$ cat src/rtl/amiga_kbd_pkg.sv
// Shared types and constants for the Amiga keyboard-side serial link.
// The reserved codes are used by the power-up sequencer.
package amiga_kbd_pkg;

    typedef enum logic [2:0] {
        IDLE,
        SETUP,
        CLK_LO,
        CLK_HI,
        WAIT_HS,
        RESYNC
    } kbd_state_e;

    localparam logic [7:0] KBD_LOST_SYNC  = 8'hF9;
    localparam logic [7:0] KBD_INIT_BEGIN = 8'hFD;
    localparam logic [7:0] KBD_INIT_END   = 8'hFE;

    // Wire byte: keycode bits 6..0 followed by the up/down flag, sent MSB first.
    function automatic logic [7:0] kbd_frame(input logic [6:0] code, input logic up);
        return {code, up};
    endfunction

endpackage

$ cat src/rtl/amiga_kbd_sync.sv
// KDAT input synchronizer plus low-run length counter; hs_ok flags the end
// of a low run that was long enough to count as a host handshake.
module amiga_kbd_sync #(
    parameter int HS_MIN_CYC = 75
) (
    input  logic CLK_2,
    input  logic _RES,
    input  logic kdat_in,
    input  logic arm,
    output logic hs_ok
);

    localparam int RUN_W = $clog2(HS_MIN_CYC + 1);
    localparam logic [RUN_W-1:0] RUN_MAX = RUN_W'(HS_MIN_CYC);

    logic             s1;
    logic             s2;
    logic [RUN_W-1:0] run_len;

    // Run length saturates at the threshold; disarming drops any partial run.
    always_ff @(posedge CLK_2 or negedge _RES) begin
        if (!_RES) begin
            s1      <= 1'b1;
            s2      <= 1'b1;
            run_len <= '0;
        end else begin
            s1 <= kdat_in;
            s2 <= s1;
            if (!arm || s2)
                run_len <= '0;
            else if (run_len != RUN_MAX)
                run_len <= run_len + 1'b1;
        end
    end

    assign hs_ok = arm && s2 && (run_len == RUN_MAX);

endmodule

$ cat src/rtl/amiga_kbd_tx.sv
// Keyboard-side Amiga KDAT/KCLK transmitter with host handshake wait and
// lost-sync recovery (one extra '1' bit per timeout, then resend).
module amiga_kbd_tx
    import amiga_kbd_pkg::*;
#(
    parameter int BIT_CYC    = 20,
    parameter int HS_MIN_CYC = 75,
    parameter int HS_TMO_CYC = 143000,
    parameter int CNT_W      = 18
) (
    input  logic       CLK_2,
    input  logic       _RES,
    input  logic       key_valid,
    input  logic [6:0] key_code,
    input  logic       key_up,
    output logic       key_ready,
    output logic       kdat_oe,
    input  logic       kdat_in,
    output logic       kclk_oe,
    output logic [3:0] resync_cnt
);

    localparam logic [CNT_W-1:0] BIT_LAST = CNT_W'(BIT_CYC - 1);
    localparam logic [CNT_W-1:0] TMO_LAST = CNT_W'(HS_TMO_CYC - 1);

    kbd_state_e       state;
    logic [CNT_W-1:0] cnt;
    logic [7:0]       frame;
    logic [2:0]       bit_idx;
    logic [2:0]       nxt_idx;
    logic             in_rs;
    logic             retx;
    logic             hs_ok;

    assign nxt_idx = bit_idx + 3'd1;

    amiga_kbd_sync #(
        .HS_MIN_CYC(HS_MIN_CYC)
    ) u_sync (
        .CLK_2  (CLK_2),
        ._RES   (_RES),
        .kdat_in(kdat_in),
        .arm    (state == WAIT_HS),
        .hs_ok  (hs_ok)
    );

    always_ff @(posedge CLK_2 or negedge _RES) begin
        if (!_RES) begin
            state      <= IDLE;
            cnt        <= '0;
            frame      <= '0;
            bit_idx    <= '0;
            in_rs      <= 1'b0;
            retx       <= 1'b0;
            key_ready  <= 1'b1;
            kdat_oe    <= 1'b0;
            kclk_oe    <= 1'b0;
            resync_cnt <= '0;
        end else begin
            case (state)
                IDLE: begin
                    if (key_valid && key_ready) begin
                        frame     <= kbd_frame(key_code, key_up);
                        bit_idx   <= '0;
                        kdat_oe   <= key_code[6];
                        key_ready <= 1'b0;
                        in_rs     <= 1'b0;
                        retx      <= 1'b0;
                        cnt       <= '0;
                        state     <= SETUP;
                    end
                end
                // RESYNC is the data-setup phase of the single recovery bit.
                SETUP, RESYNC: begin
                    if (cnt == BIT_LAST) begin
                        cnt     <= '0;
                        kclk_oe <= 1'b1;
                        state   <= CLK_LO;
                    end else begin
                        cnt <= cnt + 1'b1;
                    end
                end
                CLK_LO: begin
                    if (cnt == BIT_LAST) begin
                        cnt     <= '0;
                        kclk_oe <= 1'b0;
                        state   <= CLK_HI;
                    end else begin
                        cnt <= cnt + 1'b1;
                    end
                end
                CLK_HI: begin
                    if (cnt == BIT_LAST) begin
                        cnt <= '0;
                        if (in_rs) begin
                            in_rs   <= 1'b0;
                            retx    <= 1'b1;
                            kdat_oe <= 1'b0;
                            if (resync_cnt != 4'hF)
                                resync_cnt <= resync_cnt + 4'd1;
                            state   <= WAIT_HS;
                        end else if (bit_idx == 3'd7) begin
                            kdat_oe <= 1'b0;
                            state   <= WAIT_HS;
                        end else begin
                            bit_idx <= nxt_idx;
                            kdat_oe <= frame[3'd7 - nxt_idx];
                            state   <= SETUP;
                        end
                    end else begin
                        cnt <= cnt + 1'b1;
                    end
                end
                WAIT_HS: begin
                    if (hs_ok) begin
                        cnt <= '0;
                        if (retx) begin
                            retx    <= 1'b0;
                            bit_idx <= '0;
                            kdat_oe <= frame[7];
                            state   <= SETUP;
                        end else begin
                            key_ready <= 1'b1;
                            state     <= IDLE;
                        end
                    end else if (cnt == TMO_LAST) begin
                        cnt     <= '0;
                        in_rs   <= 1'b1;
                        kdat_oe <= 1'b1;
                        state   <= RESYNC;
                    end else begin
                        cnt <= cnt + 1'b1;
                    end
                end
                default: begin
                    cnt     <= '0;
                    kdat_oe <= 1'b0;
                    kclk_oe <= 1'b0;
                    state   <= IDLE;
                end
            endcase
        end
    end

endmodule

$ cat config.mk
export PLATFORM = ihp-sg13g2
export DESIGN_NAME = amiga_kbd_tx
export DESIGN_NICKNAME = d
export VERILOG_FILES = /design/src/rtl/amiga_kbd_pkg.sv /design/src/rtl/amiga_kbd_sync.sv /design/src/rtl/amiga_kbd_tx.sv
export SDC_FILE = /design/constraint.sdc
export NUM_CORES = 1
export LEC_CHECK = 0
export CORE_MARGIN = 20
export CORE_UTILIZATION = 62
export DETAILED_ROUTE_END_ITERATION = 7
export DONT_BUFFER_PORTS = 1
export PLACE_DENSITY_LB_ADDON = 0.12
export REMOVE_ABC_BUFFERS = 1
export SETUP_SLACK_MARGIN = 0.3
export SYNTH_ARGS = -nofsm -noshare
export SYNTH_HDL_FRONTEND = slang
export SYNTH_HIERARCHICAL = 1
export SYNTH_SLANG_ARGS = --single-unit
$ cat constraint.sdc
create_clock -name CLK_2 -period 2.1 [get_ports CLK_2]
set_input_delay 0.105 -clock CLK_2 [delete_from_list [all_inputs] [get_ports CLK_2]]
set_output_delay 0.105 -clock CLK_2 [all_outputs]
set_load 0.02 [all_outputs]
# Word-level counts from Yosys, hierarchy flattened
# Cells that the tools add are included.
# Widths: inputs -> output; s select.
[word_totals] out_inout_bits=7 rom_bits=0 latchBits=0 register_bits=50 mem_bits_rw=0 memories=0 inputBits=12 elab_cells=115
[classes] reduce_logical=22 muxes=47 magnitude_cmp=1 n_shift=0 bitwise=2 eq_ne=25 multipliers=0 div_mod_pow=0 add_sub_neg=5
[ops] operator="$mux 18" count=4
[ops] operator="$pmux 18 s3" count=1
[ops] operator="$mux 3" count=14
[ops] operator="$ne 2x2->1 const B" count=12
[ops] operator="$reduce_and 5->1" count=4
[ops] operator="$add 18x1->18 const B" count=1
[ops] operator="$eq 18x18->1 const B" count=1
[ops] operator="$eq 18x5->1 const B" count=1
[ops] operator="$mux 1" count=18
[ops] operator="$pmux 3 s5" count=1
[ops] operator="$mux 7" count=2
[ops] operator="$eq 3x3->1 const B" count=3
[ops] operator="$pmux 1 s3" count=3
[ops] operator="$pmux 3 s3" count=1
[ops] operator="$reduce_and 4->1" count=2
[ops] operator="$add 7x1->7 const B" count=1
[ops] operator="$eq 7x7->1 const B" count=1
[ops] operator="$ne 7x7->1 const B" count=1
[ops] operator="$reduce_and 7->1" count=1
[ops] operator="$eq 3x2->1 const B" count=2
[ops] operator="$ne 3x3->1 const B" count=2
[ops] operator="$reduce_or 3->1" count=2
[ops] operator="$add 4x1->4 const B" count=1
[ops] operator="$lt 3x4->1 const B" count=1
[ops] operator="18 further kinds" count=22

# Depth between registers and ports, before layout
# Gate-level depths: netlist of run 1.
[logic_depth] word_depth=8 ltp_mapped=13 depth_no_buf=11

# Cells and area by module
# The synthesis of run 1 kept the hierarchy.
[modules_own_cells] module="amiga_kbd_tx" instances=1 cells_each=268 area_per_inst_um2=4285.3
[modules_own_cells] module="amiga_kbd_sync" instances=1 cells_each=44 area_per_inst_um2=774.7

# Worst setup path after synthesis of run 1
# Ideal clock, no wire load.
[synth_path] path_type="register -> register" startpoint="register state[0]" endpoint="register cnt[8]" arrival_time_ns=1.634 setup_ns=0.119 synth_period_minus_slack_ns=1.753 path_slack_ns=0.347 required_ns=1.981 path_stages_with_launch=13 n_path_buf=2 cell_sequence="dfrbpq_1 -> buf_2 -> nor2_1 -> nand2_1 -> inv_1 -> nand2_1 -> or4_1 -> nor2_1 -> nand2b_1 -> mux2_1 -> buf_1 -> o21ai_1 -> a21o_1"
[synth_between] elab_chain_len=5 word_cells_on_any_way=12 cone_classes="6 x eq/ne; 2 x mux; 4 x reduce/logical"
[synth_lines] element="from (decl)" line_no="amiga_kbd_tx.sv:26" text="kbd_state_e state;"
[synth_lines] element="from (signal assigned)" line_no="amiga_kbd_tx.sv:49" text="state <= IDLE;"
[synth_lines] element="from (signal assigned)" line_no="amiga_kbd_tx.sv:70" text="state <= SETUP;"
[synth_lines] element="from (signal assigned)" line_no="amiga_kbd_tx.sv:78" text="state <= CLK_LO;"
[synth_lines] element="$eq 3x3->1" line_no="amiga_kbd_tx.sv:43" text=".arm (state == WAIT_HS),"
[synth_lines] element="$logic_and 1x1->1 (2 in series)" line_no="amiga_kbd_sync.sv:36" text="assign hs_ok = arm && s2 && (run_len == RUN_MAX);"
[synth_lines] element="net hs_ok" line_no="amiga_kbd_tx.sv:33" text="logic hs_ok;"
[synth_lines] element="$mux 18" line_no="amiga_kbd_tx.sv:115" text="if (hs_ok) begin"
[synth_lines] element="$pmux 18 s3" line_no="amiga_kbd_tx.sv:60" text="case (state)"
[synth_lines] element="to (signal assigned)" line_no="amiga_kbd_tx.sv:80" text="cnt <= cnt + 1'b1;"
[synth_lines] element="to (signal assigned)" line_no="amiga_kbd_tx.sv:111" text="cnt <= cnt + 1'b1;"
[synth_lines] element="to (signal assigned)" line_no="amiga_kbd_tx.sv:132" text="cnt <= cnt + 1'b1;"
[synth_lines] element="to (decl)" line_no="amiga_kbd_tx.sv:27" text="logic [CNT_W-1:0] cnt;"
# The timed path passes the listed nets, and every way through them passes these cells.
# A chain may end at the register's enable or synchronous reset.

# Worst setup path in the final report of run 1
[layout_path] startpoint="register state[1]" endpoint="register state[2]"
[layout_between] elab_chain_len=5 word_cells_on_any_way=17 cone_classes="10 x eq/ne; 2 x mux; 5 x reduce/logical"
[layout_lines] element="$eq 3x3->1 (*)" line_no="amiga_kbd_tx.sv:43"
[layout_lines] element="$logic_and 1x1->1 (*) (2 in series)" line_no="amiga_kbd_sync.sv:36"
[layout_lines] element="net hs_ok" line_no="amiga_kbd_tx.sv:33"
[layout_lines] element="$ne 3x3->1 (no line) / $mux 3 (equally long branches)"
[layout_lines] element="$reduce_and 5->1 (no line) / $pmux 3 s5 (equally long branches)"
# Mark *: on every way through the listed nets, which the timed path passes. The rest lies on a longest branch.

==> results.md, run 1 <==
Final layout:
- The finished layout holds 350 standard cells, fillers aside.
- For this run, the post-layout net count is 358.
- The number of antenna diodes in the final layout is 0.
- The post-route netlist has 6.29% of its cells at a drive strength greater than 1.
- The area overhead of the layout relative to synthesis is 9.00%.

Setup path:
- The critical path required time is 2.22 ns.
- The count of cells along the worst register-to-register path is 11.
- For this design, the slowest cell found on the critical path is sg13g2_dfrbpq_1.
- For flop-to-flop paths, the worst setup slack is 0.45 ns.
- The startpoint type of the worst setup path is a flop.
- By startpoint and endpoint, the worst setup path is classified as flop to flop.
- In this run the critical register-to-register path is launched from state[1].
- The maximum fanout encountered on the critical timing path is 7.
- The signal on the critical path passes through nor2_2 > nand2_2 > inv_2 > nand2_1 > or4_1 > nor2_2 > nand2b_1 > or2_1 > a21o_1 > nand3_1 > mux2_1.
- The beginning of the critical path is state[1].
- On the worst path, the slowest cell contributes a delay of 0.24 ns.
- The cell repeated most along the worst path is sg13g2_nor2_2.
- The end of the worst register-to-register path is state[2].
- The endpoint type of the worst setup path is a flop.
- Data arrives at the worst endpoint at 1.77 ns.

Power:
- The share of total power dissipated in the clock network is 14.1%.
- In this run switching power makes up 25.8% of total power.
- The ratio of total power to cell area is 485 mW/mm^2.
- In this run, the combinational gates consume 23.3% of the power.
- The switching power of the nets is 689 uW.
- The analysis attributes to cell leakage a power of 0.169 uW.
- The highest ir drop seen on vdd is 3.69 mV.
- The internal power consumption is 1990 uW.
- The sequential power share is 62.6%.
- The total chip power is 2680 uW.

STA:
- At the pin with the least slew margin, the transition time is 0.430 ns.
- Adding up every negative setup slack in the final design gives 0 ns.
- The number of failing hold endpoints at the final stage came to 0.
- Headroom to the max-slew limit came out at 82.8%.
- The final critical delay including setup and external delays is 1.65 ns.
- The number of setup violations in the final report is 0.
- The final setup skew is 0.00435 ns.
- Setup repair after global routing left no endpoint under its margin.
- The final count of pins violating max slew is 0.
- After layout, the worst setup slack is 0.446 ns.
- Derived from the worst setup path, the maximum achievable clock frequency is 605 MHz.
- The number of max-fanout violations in the final report is 0.
- Dividing the final minimum period by the clock period gives 78.7%.

Drt:
- The first-pass iteration count of the detailed router is 4.
- The total via count after detailed routing is 2350.
- The routed length on Metal4 is 239 um.
- The DRC violation count after routing is 0.
- The wire length on Metal3 is 3.85 mm.
- In this run the remaining antenna-violating nets after routing total 0.
- After detailed routing, the total wire length is 9.01 mm.
- The per-cell via count in the routed design is 6.71.
- The violation count after the first detailed-route iteration is 100.
- The average routed wire per standard cell is 25.7 um.
- For this block, wires on Metal2 add up to 4.92 mm.

Clocking:
- TritonCTS built the clock tree.
- TritonCTS created 9 clock buffers.
- Clock latency on the worst-skew pair, taken at its later pin, is 0.23 ns.
- The longest clock path from root to sink contains 2 buffers.
- The clock-pin slew reported for the worst setup and hold paths after clock tree synthesis is 0.05 ns.
- The clock sink total is 50.
- CTS built an H-tree with a depth of 3.
- The buffer type at the clock tree root is sg13g2_buf_4.

Hold path:
- The beginning of the worst hold path is key_valid.
- Along the worst hold path, the cell count comes to 3.
- The worst hold path belongs to the class primary input to flop.
- The worst hold path terminates at key_ready.

Synthesis:
- The biggest area contributor in the post-synthesis netlist is sg13g2_dfrbpq_1.
- The share of the Yosys chip area taken by registers is 48.4%.
- The mapped netlist covers 0.00506 mm^2.
- The number of distinct library cells after synthesis is 31.
- Of the post-synthesis cell area, the dominant cell type holds 48.4%.
- By area the synthesized netlist is led by sg13g2_dfrbpq_1 (48%), sg13g2_o21ai_1 (5.6%), sg13g2_mux2_1 (5.4%).
- The number of warnings printed during yosys synthesis is 4.
- In the synthesized netlist, the cells that appear most often are sg13g2_dfrbpq_1 (50), sg13g2_o21ai_1 (31), sg13g2_nand2_1 (25).
- The number of synthesized register bits is 50.
- Each instance of the synthesized netlist takes up on average 16.2 um^2.
- The most common cell in the synthesized netlist is sg13g2_dfrbpq_1.
- For this run, the leading register cell type out of synthesis is sg13g2_dfrbpq_1.
- Synthesis produced 312 cells.

Global routing:
- The maximum number of pins on one net before global-route repair is 31.
- The total global routing track utilization is 7.27%.
- The first global-routing pass estimated 14.1 mm of wire.
- The via count of the first global-routing pass came to 2257.
- The initial antenna violation count came to 0.
- The sum of overflow across all layers after global routing is 0.

Floorplanning:
- The die covers 0.0170 mm^2.
- Once the floorplan was initialized, standard cells occupied 64.8% of the core.
- The die width is 130 um.
- The tapcell count is 0.
- The floorplan step set the die height to 130 um.
- The number of top-level pins is 19.
- After floorplanning, the core was divided into 23 placement rows.
- In this run the standard cell core region covers 0.00780 mm^2.

Place:
- In this run, placement finished with an instance count of 313.
- Detailed placement ended at an HPWL of 6.04 mm.
- The congestion estimate from routability-driven global placement came to 0.489.
- Buffers placed on the I/O ports in this run total 0.
- Before CTS, the worst setup slack after placement is 0.180 ns.

Run:
- The max-capacitance violation count is 0.

Outcome:
- The run finished with clean final reports.
==> worst max-delay path by stage <==
stage,endpoint,cells past startpoint
after global routing,state[2],11
after detailed placement,cnt[16],12
after floorplan,cnt[16],11
final,state[2],11
after CTS,cnt[16],12
after global placement,cnt[16],12
==> through the flow <==
stage | utilization (%) | instance area, um^2 | hold WS, ns
2_1_floorplan | - | 4960 | 0.156
3_3_place_gp | 64.7 | 5050 | 0.159
3_5_place_dp | 64.7 | 5050 | 0.161
4_1_cts | 69.0 | 5390 | 0.00157
5_1_grt | 70.7 | 5520 | 0.141
6_report | 70.7 | 5520 | 0.150
==> flip-flops by register name, indices dropped and copies added (netlist names), 3 cells and up <==
register,count
cnt,18
frame,8
u_sync/run_len,7
resync_cnt,4
bit_idx,3
state,3
==> worst max-delay path: cells and delay by family (launching register included) <==
| kind | cells | cell delay, ns |
|---|---|---|
| flops | 1 | 0.24 |
| buf+inv | 1 | 0.06 |
| compound gates | 1 | 0.12 |
| simple gates | 8 | 0.97 |
| mux | 1 | 0.16 |
==> layout make-up <==
type,count,area (um^2)
clock buffers,9,131
clock inverters,6,32.7
fillers,367,2290
inverters,21,116
multi-input cells,230,2410
flip-flops and latches,50,2450
repair buffers,34,379
==> power groups by stage <==
stage          combinational, uW  clock [uW]  sequential, uW
5_1_grt                      678         422            1690
4_1_cts                      595         385            1670
2_1_floorplan                406           0            1650
3_5_place_dp                 547           0            1690
6_report                     625         378            1670
3_3_place_gp                 534           0            1680
==> cells by family after synthesis <==
logic type / synth area share [%]
AOI/OAI and AO/OA: 13.9
and+or+nand+nor: 25.2
muxes: 5.38
DFF: 48.4
xor gates and xnor gates: 2.87
buffers and inverters: 4.30
==> routing by layer <==
| layer | GRT usage (%) | share of wire (%) |
|---|---|---|
| Metal5 | 0 | 0 |
| Metal4 | 0 | 2.7 |
| Metal3 | 10.6 | 43 |
| Metal2 | 19.7 | 55 |
==> what timing repair did <==
| action | 4_1_cts | 5_1_grt |
|---|---|---|
| setup buffers | 1 | 2 |
| endpoints found under the setup margin | 14 | 16 |
| gates resized for setup | 2 | 5 |
| endpoints found under the hold margin | 36 | 3 |
| hold buffers | 9 | 3 |
| pin swaps | 1 | 3 |
==> layout by cell type, fill, tap and decap left out, types with 2 or more instances in the layout <==
cell and instances:
sg13g2_nor4_1 4, sg13g2_a21oi_1 21, sg13g2_nor3_2 3, sg13g2_or2_1 7
sg13g2_buf_4 10, sg13g2_inv_1 26, sg13g2_nor2b_1 6, sg13g2_nor2_2 2
sg13g2_dlygate4sd3_1 12, sg13g2_dfrbpq_1 49, sg13g2_or3_1 7, sg13g2_a21o_1 11
sg13g2_o21ai_1 31, sg13g2_and3_1 5, sg13g2_buf_1 20, sg13g2_nand4_1 7
sg13g2_mux2_1 14, sg13g2_xor2_1 7, sg13g2_nor3_1 8, sg13g2_nand2_1 24
sg13g2_nor2_1 19, sg13g2_nand3b_1 4, sg13g2_nand3_1 16, sg13g2_a22oi_1 7
sg13g2_and4_1 3, sg13g2_xnor2_1 3, sg13g2_and2_1 6, sg13g2_nand2b_1 9
No activity file was read; power rests on OpenSTA's default activity.
==> run 2, diff against run 1 <==
Settings changed: ABC_AREA from default to 1, CORE_UTILIZATION 62 to 56.
Clock period 2.1 ns to 1.4 ns, I/O delays scaled along.
==> run 2 against run 1 <==
  * The run now ends with fanout limit, setup timing unresolved
  * Global-route usage fell by 0.12 points
  * Combinational power decreased by 93%
  * Design area is 7.2% higher
  * Register-to-register slack worse by 0.51 ns
  * Final cell count increased by 17%
  * First-iteration DRC count is 38% higher
  * Hold slack lost 0.099 ns
  * Power down 5.6%
  * Synthesized cell count increased by 1.9%
  * Critical path depth grew 3
  * Largest power group unchanged
  * Highest routed layer is now Metal5
==> results.md, run 2 <==
Outcome:
- The flow ran to the end, but the final reports show violations.
- The final reports fail on fanout limit, setup timing.

Floorplanning:
- The design received a total of 0 well taps at floorplan.
- The die covers 0.0176 mm^2.
- The floorplan core area is 0.00801 mm^2.
- The number of top-level pins is 19.
- The height of the die is 133 um.
- The initial core utilization is 60.0%.
- The number of rows in the core area is 23.
- The die width is 133 um.

Synthesis:
- Sorting the synthesized cells by how often they occur yields sg13g2_nand2_1 (51), sg13g2_dfrbpq_1 (50), sg13g2_inv_1 (39), sg13g2_nor2_1 (31), sg13g2_nand3_1 (27).
- The synthesized design contains 50 register bits.
- By area the synthesized netlist is led by sg13g2_dfrbpq_1 (51%), sg13g2_nand2_1 (7.7%), sg13g2_nand3_1 (5.1%).
- For this run, the register share of the synthesized area comes to 50.9%.
- Synthesis handed over a netlist of 318 instances.
- The top cell type by area accounts for 50.9% of the synthesized area.
- The dominant synthesized flop cell is sg13g2_dfrbpq_1.
- The synthesized design spends more area on one cell type than any other, namely sg13g2_dfrbpq_1.
- Counting distinct cell types in the post-synthesis netlist gives 29.
- The synthesized netlist occupies a cell area of 0.00481 mm^2.
- For this run, the number of Yosys warnings is 4.
- A synthesized cell averages 15.1 um^2.
- In the post-synthesis netlist, the cell with the most instances is sg13g2_nand2_1.

Power:
- The clock network burns 22.7% of the power.
- In this run, the combinational gates consume 1.6% of the power.
- The ratio of total power to cell area is 428 mW/mm^2.
- Internal power comes to 2180 uW.
- In this run the power spent charging and discharging nets is 345 uW.
- The leakage power total is 0.168 uW.
- The proportion of total power due to net switching is 13.7%.
- The highest ir drop seen on vdd is 4.45 mV.
- The sequential power share is 75.6%.

Run:
- Max-cap violations in this run came to 0.

Clocking:
- After clock tree synthesis, the clock-pin slew on the worst setup and hold paths is 0.05 ns.
- The tree built by TritonCTS fans out to 50 sinks.
- The buffer type at the clock tree root is sg13g2_buf_4.
- The total number of H-tree levels is 3.
- The total CTS buffers is 9.
- The clock tree from TritonCTS is done.
- Counting along the longest clock path gives a buffer depth of 2.
- At the later pin of the worst-skew pair, clock insertion delay measures 0.23 ns.

Drt:
- The wire length on Metal3 is 4.02 mm.
- The first TritonRoute pass finished after 4 iterations.
- Wires add up to 9.69 mm.
- The average routed wire per standard cell is 23.6 um.
- The per-cell via count in the routed design is 6.20.
- The total via count after detailed routing is 2541.
- Summed over all nets, wire length on Metal4 after detailed routing comes to 472 um.
- After detailed routing, the number of remaining DRC violations is 0.
- After the first detailed-routing iteration, the DRC count stood at 138.
- The detail route stage leaves a number of antenna-violating nets equal to 0.
- The detailed router put a total of 5.19 mm of wire on Metal2.

Setup path:
- The class of the most critical setup path is flop to flop.
- The worst endpoint data arrival time is 1.57 ns.
- Of all nets on the critical path, the largest fanout is 3.
- The count of cells along the worst register-to-register path is 14.
- The startpoint type of the worst setup path is a flop.
- In this run the critical register-to-register path is launched from state[1].
- The critical path required time is 1.51 ns.
- The critical path starts at state[1].
- The worst setup path is captured at a flop.

Place:
- Detailed placement ended at an HPWL of 5.73 mm.
- The count of buffers from port buffering is 0.
- The routability congestion estimate from global placement is 0.489.
- The post-placement cell area is 0.00491 mm^2.

Final layout:
- The library cell used most frequently in the layout, excluding fill and tap cells, is sg13g2_buf_1.
- The top cell types in the final layout, fill and taps aside, are sg13g2_buf_1 (52), sg13g2_dfrbpq_1 (44), sg13g2_nand2_1 (41), sg13g2_inv_1 (32), sg13g2_nand3_1 (27).
- The area overhead of the layout relative to synthesis is 22.9%.
- The multi-input combinational cells in the finished layout cover a total of 0.00218 mm^2.
- The final net count is 418.
- The number of antenna diodes in the final layout is 0.
- The final-layout fill cell count is 356.
- The finished cells cover 0.00591 mm^2.
- Summing all flip-flop and latch instances after layout gives 0.00246 mm^2.
- The proportion of layout cells with a drive suffix above 1 is 26.6%.
- The register with the most flip-flops in the layout has 18 of them.
- More flip-flops sit in one register than any other, and that register is cnt.
- In the final layout, the registers with the most flip-flops are cnt x18, frame x8, u_sync/run_len x7.

STA:
- The final count of pins violating max slew came to 0.
- The number of max-fanout violations in the final report came to 1.
- The number of setup violations in the final report is 7.
- At the pin with the least slew margin, the transition time is 0.201 ns.
- On the final layout, the worst hold slack is 0.0516 ns.
- The period utilization is 104%.
- The remaining max-slew budget at the tightest pin is 92.0%.
- The number of failing hold endpoints at the final stage is 0.
- The final critical delay including setup and external delays is 1.46 ns.
- Between clock sinks in the finished design, the worst skew comes to 0.0126 ns.
- The post-layout worst setup margin is -0.0600 ns.
- Static timing analysis puts the maximum clock frequency at 685 MHz.
- Setup repair after global routing could not meet its margin everywhere.

Hold path:
- In this run the worst hold path is classified as primary input to flop.
- The count of cells along the worst hold path is 3.
- The startpoint identified for the worst hold timing path is key_valid.

Global routing:
- The first global-routing pass estimated 14.5 mm of wire.
- Global routing consumed, over all layers together, 7.15% of the routing resources.
- Entering global routing, the biggest net connects 51 pins.
- The initial antenna violation count is 0.
- The sum of overflow across all layers after global routing is 0.
- The via count of the first global-routing pass was 2417.
run 2: layout make-up:
type	instances	share of cell area [%]
multi-input combinational	215	36.8
sequential	50	41.6
clock inverter	6	0.552
inverter	52	5.89
clock buffer	9	2.21
timing repair buffer	78	12.9
run 2: what timing repair did:
item                       4_1_cts  5_1_grt
hold buffers                     9        1
gates resized for setup         45       19
setup endpoints to repair       41       47
setup buffers                   36       17
hold endpoints to repair        59       50
pin swaps                       22       13
run 2: path summary, 6_finish.rpt:
kind                                   end  slack (ns)
worst max-delay path            bit_idx[2]       -0.06
worst min-delay path             key_ready        0.05
worst max register to register  bit_idx[2]       -0.06
worst min register to register   u_sync/s2        0.20
max in group asynchronous        u_sync/s2        1.29
min in group asynchronous         frame[7]        0.07
run 2: critical path, stage by stage (launching register included):
cell,delay (ns)
sg13g2_dfrbpq_2,0.19
sg13g2_nor2_2,0.08
sg13g2_inv_2,0.05
sg13g2_nor2_2,0.07
sg13g2_nand2_2,0.06
sg13g2_nor3_2,0.08
sg13g2_nand2_2,0.07
sg13g2_nor2_2,0.09
sg13g2_inv_2,0.05
sg13g2_nand2_2,0.04
sg13g2_nand3_1,0.13
sg13g2_a21oi_2,0.12
sg13g2_nand3_1,0.18
sg13g2_nand2_1,0.08
sg13g2_nand2_1,0.06
run 2: cells by family after synthesis:
family          Yosys count  synth area share [%]
mux                       8                  3.02
flops                    50                  50.9
buf+inv                  53                  6.91
simple gates            165                  30.3
compound gates           39                  7.89
xor+xnor                  3                 0.906
run 2: per-stage QoR:
stage          power [uW]  setup slack, ns  setup TNS, ns  instances  util, %
2_1_floorplan        1940          -0.0653         -0.207        317        -
6_report             2530          -0.0600         -0.239        410     73.8
5_1_grt              2590           -0.118          -1.17        410     73.8
4_1_cts              2510           0.0554              0        392     70.6
3_5_place_dp         1940          -0.0641         -0.277        332     61.3
3_3_place_gp         1940           0.0602              0        332     61.3
run 2: power by group through the flow:
stage | Clock, uW | Combinational, uW | Sequential [uW]
6_report | 574 | 41.4 | 1910
2_1_floorplan | 0 | 1.98 | 1940
3_3_place_gp | 0 | 2.40 | 1940
3_5_place_dp | 0 | 2.33 | 1940
5_1_grt | 632 | 44.2 | 1910
4_1_cts | 581 | 18.3 | 1910
run 2: routing by layer:
| metal | up-vias | track usage [%] | share of wire (%) |
|---|---|---|---|
| Metal5 | - | 0 | 0.15 |
| Metal4 | 2 | 0 | 4.9 |
| Metal3 | 93 | 10.9 | 41 |
| Metal2 | 1183 | 18.7 | 54 |
| Metal1 | 1263 | - | - |
